<file path="config.mk">
export PLATFORM = asap7
export DESIGN_NAME = fetch_r32i
export DESIGN_NICKNAME = d
export VERILOG_FILES = /design/src/rtl/fetch_r32i.sv
export SDC_FILE = /design/constraint.sdc
export NUM_CORES = 1
export LEC_CHECK = 0
export BUFFER_PORTS_ARGS = -buffer_cell BUFx2_ASAP7_75t_R
export CELL_PAD_IN_SITES_DETAIL_PLACEMENT = 0
export CELL_PAD_IN_SITES_GLOBAL_PLACEMENT = 1
export CORE_MARGIN = 1.2
export CORE_UTILIZATION = 42
export CORNER = WC
export CTS_BUF_LIST = BUFx8_ASAP7_75t_R
export DETAILED_ROUTE_END_ITERATION = 10
export PLACE_DENSITY = 0.86
export SLEW_MARGIN = 5
export SYNTH_ARGS = -nofsm -noshare
export SYNTH_HDL_FRONTEND = slang
export SYNTH_SLANG_ARGS = --single-unit
</file>
<file path="constraint.sdc">
# times in ps, capacitances in fF
create_clock -name clock -period 335 [get_ports clock]
set_input_delay 67 -clock clock [delete_from_list [all_inputs] [get_ports clock]]
set_output_delay 67 -clock clock [all_outputs]
set_load 3 [all_outputs]
</file>
<file path="src/rtl/fetch_r32i.sv">
//==============================================================================
// Module   : fetch_r32i
// Purpose  : RISCV32I instruction fetch stage. Samples the PC, issues word
//            reads to program memory over a req/ack handshake and buffers the
//            returned instructions in a 2-entry FIFO for decode.
//            Taken-branch flushes discard buffered and in-flight instructions.
// Revision : 1.0 - initial release
//
// Ports
//   clock       in   rising-edge clock
//   reset       in   asynchronous active-low reset
//   ProgAddr    in   current PC
//   Flush       in   taken-branch pulse (PC loads target on the same edge)
//   PCAdvance   out  combinational; PC steps by 4 on this edge
//   MemReq      out  registered read request
//   MemAddr     out  registered word-aligned read address
//   MemAck      in   request accepted, MemData valid this cycle
//   MemData     in   returned instruction word
//   InstrValid  out  FIFO head valid
//   InstrReady  in   decode accepts the head
//   Instr       out  FIFO head instruction
//   InstrAddr   out  address of Instr
//   FetchFault  out  sticky misaligned-fetch flag
//
// Build option
//   FETCH_MISALIGN_CHECK_EN : when defined, a misaligned PC seen in IDLE sets
//                             FetchFault and blocks further requests. When
//                             undefined, ProgAddr[1:0] is ignored and
//                             FetchFault is tied low.
//==============================================================================
`timescale 1ns/1ps
`default_nettype none

module fetch_r32i #(
  parameter int dataW = 32
) (
  input  logic             clock,
  input  logic             reset,
  input  logic [dataW-1:0] ProgAddr,
  input  logic             Flush,
  output logic             PCAdvance,
  output logic             MemReq,
  output logic [dataW-1:0] MemAddr,
  input  logic             MemAck,
  input  logic [dataW-1:0] MemData,
  output logic             InstrValid,
  input  logic             InstrReady,
  output logic [dataW-1:0] Instr,
  output logic [dataW-1:0] InstrAddr,
  output logic             FetchFault
);

  typedef enum logic [1:0] {
    IDLE = 2'd0,
    WAIT = 2'd1,
    DROP = 2'd2
  } state_t;

  state_t           state;
  logic             fault;
  logic             misaligned;
  logic             issue;
  logic             push;
  logic             pop;

  // FIFO storage: address and instruction per entry
  logic [dataW-1:0] fifo_addr [2];
  logic [dataW-1:0] fifo_data [2];
  logic             wr_ptr;
  logic             rd_ptr;
  logic [1:0]       count;

`ifdef FETCH_MISALIGN_CHECK_EN
  assign misaligned = (ProgAddr[1:0] != 2'b00);
`else
  logic unused_pc_low;
  assign misaligned    = 1'b0;
  assign unused_pc_low = ^ProgAddr[1:0];
`endif

  // Only IDLE issues, so nothing is in flight when count is compared here;
  // a returning word can therefore never find the FIFO full.
  assign issue = (state == IDLE) && !Flush && !fault && !misaligned && (count < 2'd2);

  // A flush in the ack cycle kills both the push and the PC step.
  assign PCAdvance = (state == WAIT) && MemAck && !Flush;
  assign push      = PCAdvance;
  assign pop       = InstrValid && InstrReady;

  //--------------------------------------------------------------------------
  // Request FSM
  //--------------------------------------------------------------------------
  always_ff @(posedge clock or negedge reset) begin
    if (!reset) begin
      state   <= IDLE;
      MemReq  <= 1'b0;
      MemAddr <= '0;
    end else begin
      case (state)
        IDLE: begin
          if (issue) begin
            MemAddr <= {ProgAddr[dataW-1:2], 2'b00};
            MemReq  <= 1'b1;
            state   <= WAIT;
          end
        end
        WAIT: begin
          // Ack ends the transaction whether or not it is flushed; a flush
          // without ack must still wait out the memory in DROP.
          if (MemAck) begin
            MemReq <= 1'b0;
            state  <= IDLE;
          end else if (Flush) begin
            state  <= DROP;
          end
        end
        DROP: begin
          if (MemAck) begin
            MemReq <= 1'b0;
            state  <= IDLE;
          end
        end
        default: begin
          MemReq <= 1'b0;
          state  <= IDLE;
        end
      endcase
    end
  end

  //--------------------------------------------------------------------------
  // Sticky misaligned-fetch fault
  //--------------------------------------------------------------------------
`ifdef FETCH_MISALIGN_CHECK_EN
  always_ff @(posedge clock or negedge reset) begin
    if (!reset) begin
      fault <= 1'b0;
    end else if ((state == IDLE) && !Flush && misaligned) begin
      fault <= 1'b1;
    end
  end
`else
  assign fault = 1'b0;
`endif

  assign FetchFault = fault;

  //--------------------------------------------------------------------------
  // 2-entry instruction FIFO
  //--------------------------------------------------------------------------
  always_ff @(posedge clock or negedge reset) begin
    if (!reset) begin
      wr_ptr <= 1'b0;
      rd_ptr <= 1'b0;
      count  <= 2'd0;
      for (int i = 0; i < 2; i++) begin
        fifo_addr[i] <= '0;
        fifo_data[i] <= '0;
      end
    end else if (Flush) begin
      // Flush wins over any same-cycle push or pop.
      wr_ptr <= 1'b0;
      rd_ptr <= 1'b0;
      count  <= 2'd0;
    end else begin
      if (push) begin
        fifo_addr[wr_ptr] <= MemAddr;
        fifo_data[wr_ptr] <= MemData;
        wr_ptr            <= ~wr_ptr;
      end
      if (pop) begin
        rd_ptr <= ~rd_ptr;
      end
      case ({push, pop})
        2'b10:   count <= count + 2'd1;
        2'b01:   count <= count - 2'd1;
        default: count <= count;
      endcase
    end
  end

  // Head outputs come straight from registers; InstrReady only affects
  // the next-state pointers.
  assign InstrValid = (count != 2'd0);
  assign Instr      = fifo_data[rd_ptr];
  assign InstrAddr  = fifo_addr[rd_ptr];

endmodule

`default_nettype wire

</file>
==> summary.txt, run 1 <==
Clocking
  • CTS tree: built
  • CTS sink count: 161
  • Clk slew on worst S/H paths: roughly 27 ps
  • Num CTS Buffers: 17
  • Clock latency on the worst-skew pair: 92 ps
  • Root Driver: BUFx8
  • CTS max path bufs: 2
  • H-tree depth: 4

Layout
  • Share of post-route cells with drive strength above 1: 48.39%
  • Area of all placed cells without fillers: about 170 µm²
  • Filler instances: between 1k and 1.5k
  • Fin util: between 60% and 70%
  • Area growth syn-to-layout: 51.37%
  • Fin nets: 1,358
  • ANT cells: 0
  • Final std cells w/o fill: 1,422

Worst setup path
  • Max incr delay on CP: 101 ps
  • Critical path, cell by cell: BUFx3 > BUFx6f > NAND2x1 > OA21x2 > BUFx2
  • Critical path class: reg -> out
  • CP Data Required Time: around 270 ps
  • Critical Path End Type: primary output
  • CP arrival: 377 ps
  • Peak fanout along the critical path: 14
  • Max stage delay cell, worst path: DFFASRHQNx1
  • Startpoint class of the critical path: flop

Yosys
  • Area contributors post-synth: DFFASRHQNx1 54%, OA21x2 8.3%, AO21x1 7.4%, NAND2x1 7.2%, NOR2x1 5.0%
  • XOR/XNOR Fraction of Synth Area: 0.1406%
  • Synthesized area per cell: 0.1455 µm²
  • Simple-gate area share of the yosys netlist: between 10% and 20%
  • Sequential area share after synthesis: 53.52%
  • Synthesized flop and latch total: 161
  • Synth top area share: 53.52%
  • Adder-cell share of the synthesized area: 0.1151%
  • Post-synthesis compound-gate area fraction: 19.06%
  • Synth area leader: DFFASRHQNx1
  • Main combinational cell family by area after synthesis: compound AO/OA/AOI/OAI gates
  • Synth warn: 1
  • Synth cell types: 27
  • Gate Count Post-Synth: 784
  • Mapped Area: 114.0 µm²

Place
  • Dpl cells: 1,235
  • Final Wtd Congestion: ~0.52
  • Post-DP HPWL: roughly 1700 µm
  • Pre-CTS WS: -32.72 ps
  • Area post-placement: about 140 µm²
  • Port Buffers: 161

Timing
  • Final WS setup: -109.3 ps
  • Slew HR: just under 60%
  • Worst-Margin Slew: 135.5 ps
  • Minimum clock period: 444.3 ps
  • Period utilisation layout: 132.6%
  • RSZ-0062 raised after global routing: true
  • Final Setup Violations: 225
  • Slew Limit Fails: 0
  • Final hold vios: 0
  • Clock Skews: 6.598 ps
  • Peak Freq: 2251 MHz

Die
  • Die height: between 15 and 20 µm
  • IO Pins: 169
  • Die area: 356.4 µm²
  • Core area: 265.9 µm²
  • Die W: 18.88 µm
  • Row count: 60
  • Initial Utilization: a little over two fifths

Power and ir drop
  • Pwr dens: 10,480 nW/µm²
  • Maximum VDD drop: about 4.9 mV
  • Leakage power: between 2000 and 2500 nW

Drt
  • M4 Wirelength: roughly 300 µm
  • Final routed DRC violation total: 0
  • DR iter-0 viols: 158
  • DR WL M3: roughly 1400 µm
  • Vias per cell: 6.161
  • Antenna-violating nets left: 0
  • WL per Instance: 1.964 µm
  • Drt pass-1 iters: 4
  • Wl on M2: approximately 1000 µm
  • WL final: ~2800 µm
  • Via count: 8,761

Run status
  • Failing checks: negative setup slack
  • Status: finished, violations left

GRT
  • Largest net degree at the start of global routing: 51
  • GRT overflow: 0
  • Vias in the first global route: 7,871
  • Wire length of the first global-routing pass: 4254 µm
  • Total track usage: 9.238%

Worst hold path
  • HP Class: in -> reg

Flow run
  • Max_cap viols: 0
==> critical path, delay by kind of cell, from the launching register on <==
family	cells	cell delay, ps
AOI/OAI and AO/OA	1	34
DFF	1	101
buffers and inverters	3	125
and+or+nand+nor	1	23
==> repair_timing <==
action,CTS,global route
setup endpoints to repair,250,252
gates resized for setup,232,134
pin swaps,18,32
hold endpoints to repair,45,22
setup buffers,40,73
hold buffers,3,22
cloned,26,4
==> routing by layer <==
layer | up-vias | track usage [%] | share of wire [%]
M1 | 3328 | - | -
M2 | 4851 | 21.53 | 36
M3 | 497 | 18.32 | 51
M4 | 85 | 3.139 | 11
M5 | 0 | 2.341 | 2.9
M6 | 0 | 0 | 0
M7 | - | 0 | 0
==> through the flow <==
stage / power, W / TNS [ps] / hold WS (ps)
floorplan: 0.001145 / -2293 / 38.75
global placement: 0.001303 / -3579 / 84.53
detailed placement: 0.001309 / -3983 / 85.10
CTS: 0.001732 / -13982 / 0.2169
global route: 0.001872 / -15869 / -0.3061
finish: 0.001810 / -13599 / 5.050
==> power by group <==
group | switching (W) | total, W | leakage, nW | internal (W)
Sequential | 0.000117 | 0.000713 | 387 | 0.000595
Clock | 0.000181 | 0.000342 | 81.1 | 0.000160
Combinational | 0.000334 | 0.000756 | 1730 | 0.000420
Total | 0.000632 | 0.00181 | 2190 | 0.00118
==> placed cells by master (no fill, tap or decap), types with 2 or more instances in the layout <==
cell / synthesis / layout
AND2x2: 35 / 4
AND2x4: 0 / 31
AND3x1: 36 / 35
AND3x4: 0 / 2
AO21x1: 97 / 97
AOI21x1: 31 / 31
BUFx12f: 3 / 47
BUFx2: 38 / 232
BUFx3: 6 / 39
BUFx6f: 5 / 58
BUFx8: 0 / 18
DFFASRHQNx1: 161 / 161
INVx1: 100 / 97
INVx2: 1 / 6
INVx4: 0 / 5
INVx6: 0 / 4
NAND2x1: 94 / 68
NAND2x2: 1 / 27
NOR2x1: 65 / 10
NOR2x2: 0 / 55
OA21x2: 93 / 93
OR3x1: 3 / 3
OR4x1: 2 / 2
TIEHIx1: 1 / 161
TIELOx1: 1 / 5
==> flip-flops by register name, indices dropped and copies added (netlist names) <==
name	count
state	2
fifo_data	64
MemReq	1
MemAddr	30
wr_ptr	1
rd_ptr	1
count	2
fifo_addr	60
==> final timing paths <==
path                                    start            end  slack, ps  depth (start not counted)
worst max-delay path                   rd_ptr      Instr[28]       -109                          5
worst min-delay path             ProgAddr[20]    MemAddr[20]          5                          2
worst max register to register       state[0]   fifo_addr[9]        -73                          7
worst min register to register  fifo_addr[45]  fifo_addr[45]         84                          1
max in group asynchronous               reset    MemAddr[17]        198                          3
min in group asynchronous               reset  fifo_data[39]         10                          2
==> final cells by class <==
class / count / area (µm²) / share of cell area, %
multi-input cells: 465 / 50.26 / 29.11
repair buffers: 377 / 41.44 / 24.00
well taps: 120 / 3.499 / 2.027
clock buffers: 18 / 3.149 / 1.824
inverters: 101 / 4.476 / 2.593
flip-flops and latches: 161 / 61.03 / 35.35
clock inverters: 14 / 1.516 / 0.8784
tie cells: 166 / 7.261 / 4.206
==> Yosys cell counts <==
cell type / n
AND2x2: 35
AND3x1: 36
AND4x1: 1
AND4x2: 1
AND5x1: 1
AO21x1: 97
AO221x1: 1
AOI21x1: 31
BUFx12f: 3
BUFx2: 38
BUFx3: 6
BUFx4f: 4
BUFx6f: 5
DFFASRHQNx1: 161
INVx1: 100
INVx2: 1
MAJx2: 1
NAND2x1: 94
NAND2x2: 1
NOR2x1: 65
OA21x2: 93
OR3x1: 3
OR4x1: 2
OR5x1: 1
TIEHIx1: 1
TIELOx1: 1
XOR2x2: 1
==> kinds of logic after synthesis <==
family | count (synthesis)
other | 2
XOR/XNOR | 1
AND/OR/NAND/NOR | 240
adder cells (fa/ha/maj) | 1
flip-flops | 161
buffers and inverters | 157
AO/OA/AOI/OAI | 222
(Power assumes the default switching activity.)
==> run 2: changes to the inputs <==
--- a/config.mk
+++ b/config.mk
@@ -13,6 +13,7 @@
 export CORNER = WC
 export CTS_BUF_LIST = BUFx8_ASAP7_75t_R
 export DETAILED_ROUTE_END_ITERATION = 10
+export GPL_TIMING_DRIVEN = 0
 export PLACE_DENSITY = 0.86
 export SLEW_MARGIN = 5
 export SYNTH_ARGS = -nofsm -noshare
==> run 2 against run 1 <==
Effect of this change:
- the flow still finishes with violations (negative setup slack)
- hold slack got worse by 2.1 ps
- register-to-register slack improved by 4 ps
- clock-buffer cell count increased by 2
- sequential share of layout area increased by 4.5 points
==> summary.txt, run 2 (synthesized netlist as in run 1, its figures left out) <==
Run status
  • Status: finished, violations left
  • Failing checks: negative setup slack

Timing
  • Clock Skews: 6.640 ps (+0.04204 ps)
  • Final WS setup: -114.6 ps (-5.316 ps)
  • Worst-Margin Slew: 166.3 ps (+30.75 ps)
  • Final Hold Slack: 2.966 ps (-2.084 ps)
  • Minimum clock period: 449.6 ps (+5.316 ps)
  • Period utilisation layout: 134.2% (+1.6 points)
  • Final Setup Violations: 248 (+10%)
  • Slew HR: 48.03% (-9.6 points)
  • TNS Setup: -13,083 ps (+516.5 ps)
  • Peak Freq: 2224 MHz (-1.2%)
  • Slew Limit Fails: 0 (unchanged)
  • Final hold vios: 0 (unchanged)
  • RSZ-0062 raised after global routing: true

Layout
  • Fin util: 57.61% (-7.3 points)
  • ANT cells: 0 (unchanged)
  • Fin nets: 1,237 (-8.9%)
  • Filler instances: 1,509 (+14%)
  • Commonest non-fill, non-tap cells in the layout: 188 x BUFx2, 161 x DFFASRHQNx1, 161 x TIEHIx1
  • Share of post-route cells with drive strength above 1: 40.34% (-8.0 points)
  • Largest Register: fifo_data
  • Final std cells w/o fill: 1,300 (-8.6%)
  • Register Area: 61.03 µm² (unchanged)
  • Area of all placed cells without fillers: 153.2 µm² (-11%)
  • Area growth syn-to-layout: 34.34%
  • Area taken by multi-input logic gates: 46.54 µm² (-7.4%)
  • Largest registers: fifo_data x64, fifo_addr x60, MemAddr x30
  • Commonest non-fill, non-tap cell in the layout: BUFx2
  • Max FFs per register: 64 (unchanged)

Power and ir drop
  • Pwr dens: 11,080 nW/µm² (+5.7%)
  • Leakage power: 1667 nW (-24%)
  • Maximum VDD drop: 4.813 mV (-1.8%)

Drt
  • WL per Instance: 2.110 µm (+7.4%)
  • DR iter-0 viols: 199 (+26%)
  • Final routed DRC violation total: 0 (unchanged)
  • Via count: 8,286 (-5.4%)
  • Antenna-violating nets left: 0 (unchanged)
  • WL final: 2743 µm (-1.8%)
  • Vias per cell: 6.374 (+3.5%)
  • Drt pass-1 iters: 4 (unchanged)

Worst setup path
  • CP Data Required Time: 268 ps (about the same)
  • Peak fanout along the critical path: 10 (-4)
  • Critical path, cell by cell: BUFx6f > BUFx12f > BUFx6f > OA21x2 > BUFx2
  • Most Frequent Cell on Critical Path: BUFx6f
  • Max stage delay cell, worst path: DFFASRHQNx1
  • Critical path class: reg -> out
  • R2R setup slack: -68 ps (+4 ps)
  • CP arrival: 383 ps (+5 ps)
  • Max incr delay on CP: 94 ps (-8 ps)
  • Critical Path End Type: primary output
  • Startpoint class of the critical path: flop

Clocking
  • CTS tree: built
  • CTS sink count: 161 (unchanged)
  • Root Driver: BUFx8
  • Num CTS Buffers: 17 (unchanged)
  • Clk slew on worst S/H paths: 28 ps (+2 ps)
  • H-tree depth: 4 (unchanged)
  • Clock latency on the worst-skew pair: 92 ps (about the same)
  • CTS max path bufs: 2 (unchanged)

Place
  • Port Buffers: 161 (unchanged)
  • Area post-placement: 137.8 µm² (-0.24%)
  • Post-DP HPWL: 1910 µm (+12%)
  • Dpl cells: 1,231 (-0.32%)
  • Final Wtd Congestion: 0.5275 (+1.5%)

GRT
  • Total track usage: 9.030% (-0.21 points)
  • Largest net degree at the start of global routing: 66 (+29%)
  • GRT overflow: 0 (unchanged)
  • Vias in the first global route: 7,639 (-2.9%)
  • Wire length of the first global-routing pass: 4087 µm (-3.9%)

Die
  • Die height: 18.88 µm (unchanged)
  • Die W: 18.88 µm (unchanged)
  • IO Pins: 169 (unchanged)
  • Initial Utilization: 42.88% (unchanged)
  • Die area: 356.4 µm² (unchanged)
  • Row count: 60 (unchanged)
  • Core area: 265.9 µm² (unchanged)

Flow run
  • Max_cap viols: 0 (unchanged)

Worst hold path
  • HP Class: in -> reg
-- run 2: area by class of cell --
type                       instances  area share, %
buffer                            56          5.672
clock buffer                      20          2.284
clock inverter                    11         0.6471
inverter                         101          2.912
multi-input combinational        464          30.38
sequential                       161          39.84
tap                              120          2.284
tie                              166          4.739
timing repair buffer             201          11.25
-- run 2: per-layer routing --
| metal | global-route usage, % | wire, µm |
|---|---|---|
| M4 | 3.182 | 280 |
| M3 | 17.84 | 1336 |
| M6 | 0 | 0 |
| M2 | 20.67 | 1033 |
| M5 | 2.676 | 93 |
| M7 | 0 | 0 |
-- run 2: where the power goes --
group	internal (W)	total, W	switching (W)
Clock	0.000171	0.000344	0.000172
Sequential	0.000595	0.000711	0.000115
Combinational	0.000342	0.000644	0.000300
Total	0.00111	0.00170	0.000588
-- run 2: worst paths after layout --
kind,start,endpoint,cells after the start
hold / removal,ProgAddr[13],MemAddr[13],2
hold reg to reg,fifo_addr[39],fifo_addr[39],1
setup reg to reg,state[1],fifo_addr[15],7
min in group asynchronous,reset,fifo_data[43],2
max in group asynchronous,reset,fifo_addr[20],4
setup / recovery,rd_ptr,InstrAddr[16],5
-- run 2: critical path, delay by kind of cell, from the launching register on --
kind | cells | cell delay [ps]
flip-flops | 1 | 94
AO/OA/AOI/OAI | 1 | 42
buffers and inverters | 4 | 150
-- run 2: repair_timing --
item                       in CTS  in global routing
setup endpoints to repair     249                250
pin swaps                       3                  9
hold buffers                    2                 12
resized for setup              91                 78
hold endpoints to repair       41                 12
gates cloned                    3                  4
setup buffers                   8                  9
-- run 2: metrics by stage --
step	setup slack (ps)	power [W]
floorplan	-36.29	0.001145
global placement	-247.4	0.001306
detailed placement	-74.29	0.001312
CTS	-114.4	0.001673
global route	-128.9	0.001760
finish	-114.6	0.001698
==> run 3: changes to the inputs <==
--- a/config.mk
+++ b/config.mk
@@ -8,14 +8,13 @@
 export BUFFER_PORTS_ARGS = -buffer_cell BUFx2_ASAP7_75t_R
 export CELL_PAD_IN_SITES_DETAIL_PLACEMENT = 0
 export CELL_PAD_IN_SITES_GLOBAL_PLACEMENT = 1
-export CORE_MARGIN = 1.2
+export CORE_MARGIN = 1
 export CORE_UTILIZATION = 42
 export CORNER = WC
-export CTS_BUF_LIST = BUFx8_ASAP7_75t_R
+export CTS_BUF_LIST = BUFx4_ASAP7_75t_R BUFx8_ASAP7_75t_R
 export DETAILED_ROUTE_END_ITERATION = 10
 export GPL_TIMING_DRIVEN = 0
 export PLACE_DENSITY = 0.86
-export SLEW_MARGIN = 5
 export SYNTH_ARGS = -nofsm -noshare
 export SYNTH_HDL_FRONTEND = slang
 export SYNTH_SLANG_ARGS = --single-unit
==> run 3 against run 2 <==
Effect of this change:
- the run still ends with negative setup slack unresolved
- register-to-register slack is essentially flat
- clock power shrank 2%
- utilization grew 9.0 points
- final cell count grew 14%
- global-route usage grew 1.6 points
- sequential power is essentially flat
- first-iteration DRC count shrank 33%
- design area grew 16%
- via count grew 12%
- critical path type unchanged
- largest power group is now combinational logic
- highest routed layer is now M6
==> summary.txt, run 3 (synthesized netlist as in run 1, its figures left out) <==
Run status
  • Status: finished, violations left
  • Failing checks: negative setup slack

GRT
  • Total track usage: 10.65% (+1.6 points)
  • Wire length of the first global-routing pass: 4567 µm (+12%)
  • GRT overflow: 0 (unchanged)
  • Vias in the first global route: 8,588 (+12%)
  • Largest net degree at the start of global routing: 73 (+11%)

Power and ir drop
  • Pwr dens: 10,490 nW/µm² (-5.4%)
  • Sw Pwr: 0.0006417 W (+9.2%)
  • Proportion of power drawn by the clock network: 18.2% (-2.0 points)
  • P_int: 0.001214 W (+9.5%)
  • Combinational group share of total power: 43.6% (+5.7 points)
  • Maximum VDD drop: 4.692 mV (-2.5%)
  • Leakage power: 2224 nW (+33%)
  • Switching power share of the total: 34.55% (-0.057 points)
  • Sequential fraction of design power: 38.2% (-3.7 points)

Timing
  • Peak Freq: 2113 MHz (-5.0%)
  • Worst-Margin Slew: 144.9 ps (-21.41 ps)
  • RSZ-0062 raised after global routing: true
  • Final hold vios: 0 (unchanged)
  • TNS Setup: -15,972 ps (-2889 ps)
  • Clock Skews: 8.400 ps (+1.760 ps)
  • Final Hold Slack: 7.393 ps (+4.427 ps)
  • Minimum clock period: 473.3 ps (+23.69 ps)
  • Final WS setup: -138.3 ps (-23.69 ps)
  • Final Setup Violations: 252 (+1.6%)
  • Period utilisation layout: 141.3% (+7.1 points)
  • Slew Limit Fails: 0 (unchanged)
  • Slew HR: 54.73% (+6.7 points)

Die
  • Initial Utilization: 42.88% (unchanged)
  • Core area: 265.9 µm² (unchanged)
  • Die W: 18.48 µm (-2.1%)
  • IO Pins: 169 (unchanged)
  • Die height: 18.48 µm (-2.1%)
  • Die area: 341.4 µm² (-4.2%)
  • Row count: 60 (unchanged)

Layout
  • Commonest non-fill, non-tap cells in the layout: 268 x BUFx2, 161 x DFFASRHQNx1, 161 x TIEHIx1
  • Largest registers: fifo_data x64, fifo_addr x60, MemAddr x30
  • Area of all placed cells without fillers: 177.1 µm² (+16%)
  • Max FFs per register: 64 (unchanged)
  • Share of post-route cells with drive strength above 1: 50.52% (+10 points)
  • Area growth syn-to-layout: 55.29%
  • Fin nets: 1,414 (+14%)
  • Largest Register: fifo_data
  • Commonest non-fill, non-tap cell in the layout: BUFx2
  • ANT cells: 0 (unchanged)
  • Final std cells w/o fill: 1,478 (+14%)
  • Fin util: 66.60% (+9.0 points)

Clocking
  • Clock latency on the worst-skew pair: 118 ps (+26 ps)
  • CTS sink count: 161 (unchanged)
  • H-tree depth: 4 (unchanged)
  • CTS tree: built
  • CTS max path bufs: 2 (unchanged)
  • Root Driver: BUFx4
  • Num CTS Buffers: 17 (unchanged)
  • Clk slew on worst S/H paths: 28 ps (about the same)

Place
  • Area post-placement: 137.8 µm² (unchanged)
  • Dpl cells: 1,231 (unchanged)
  • Final Wtd Congestion: 0.5364 (+1.7%)
  • Port Buffers: 161 (unchanged)
  • Post-DP HPWL: 1870 µm (-2.1%)

Flow run
  • Max_cap viols: 0 (unchanged)

Worst setup path
  • CP Data Required Time: 268 ps (about the same)
  • CP arrival: 406 ps (+24 ps)
  • Startpoint class of the critical path: flop
  • Peak fanout along the critical path: 10 (unchanged)
  • Critical Path End Type: primary output
  • Critical path class: reg -> out

Drt
  • Wl on M2: 1071 µm (+3.7%)
  • Final routed DRC violation total: 0 (unchanged)
  • M4 Wirelength: 310 µm (+11%)
  • DR iter-0 viols: 133 (-33%)
  • WL per Instance: 2.062 µm (-2.3%)
  • Via count: 9,276 (+12%)
  • Antenna-violating nets left: 0 (unchanged)
  • WL final: 3047 µm (+11%)
  • Vias per cell: 6.276 (-1.5%)
  • DR WL M3: 1573 µm (+18%)
  • Drt pass-1 iters: 4 (unchanged)

Worst hold path
  • HP Class: in -> reg
run 3: final cells by class:
| type | instances | area (µm²) |
|---|---|---|
| Sequential cell | 161 | 61.03 |
| Multi-Input combinational cell | 464 | 49.16 |
| Timing Repair Buffer | 378 | 36.77 |
| Tap cell | 120 | 3.499 |
| Tie cell | 166 | 7.261 |
| Fill cell | 1397 | 88.84 |
| Clock buffer | 18 | 3.076 |
| Clock inverter | 14 | 1.516 |
| Buffer | 56 | 10.32 |
| Inverter | 101 | 4.461 |
run 3: critical path, cell delays in order (launching register included):
cell         delay [ps]
DFFASRHQNx1          96
BUFx6f               43
BUFx4f               48
NAND2x1              28
OA21x2               35
BUFx2                35
run 3: power by group through the flow:
| stage | Sequential [W] | Clock (W) | Combinational [W] |
|---|---|---|---|
| CTS | 0.000705 | 0.000340 | 0.000755 |
| global route | 0.000718 | 0.000355 | 0.000845 |
| finish | 0.000710 | 0.000338 | 0.000809 |
| detailed placement | 0.000708 | 0 | 0.000603 |
| global placement | 0.000708 | 0 | 0.000597 |
| floorplan | 0.000695 | 0 | 0.000449 |
run 3: timing repair:
action	CTS	global route
setup buffers	79	7
endpoints found under the hold margin	116	48
cloned	26	1
hold buffers	71	36
pin swaps	17	23
setup endpoints to repair	253	254
gates resized for setup	347	85
run 3: stage by stage:
stage / setup slack [ps] / power [W]
floorplan: -36.29 / 0.001145
global placement: -249.6 / 0.001305
detailed placement: -72.66 / 0.001311
CTS: -146.0 / 0.001800
global route: -155.8 / 0.001918
finish: -138.3 / 0.001858
run 3: metal layers:
layer	global-route usage (%)	share of wire, %	vias to the layer above
M7	0	0	-
M6	0	0.098	0
M5	2.768	2.9	4
M4	3.000	10	102
M3	22.62	52	570
M2	23.68	35	5162
M1	-	-	3438
run 3: final timing paths:
check                               from            end  slack (ps)  depth (start not counted)
min                           MemData[4]  fifo_data[36]           7                          3
max reg2reg                     state[1]  fifo_addr[16]         -67                          7
max                               rd_ptr  InstrAddr[17]        -138                          5
min reg2reg                fifo_addr[59]  fifo_addr[59]          84                          1
min in group asynchronous          reset  fifo_data[40]          24                          4
max in group asynchronous          reset       state[0]         175                          5
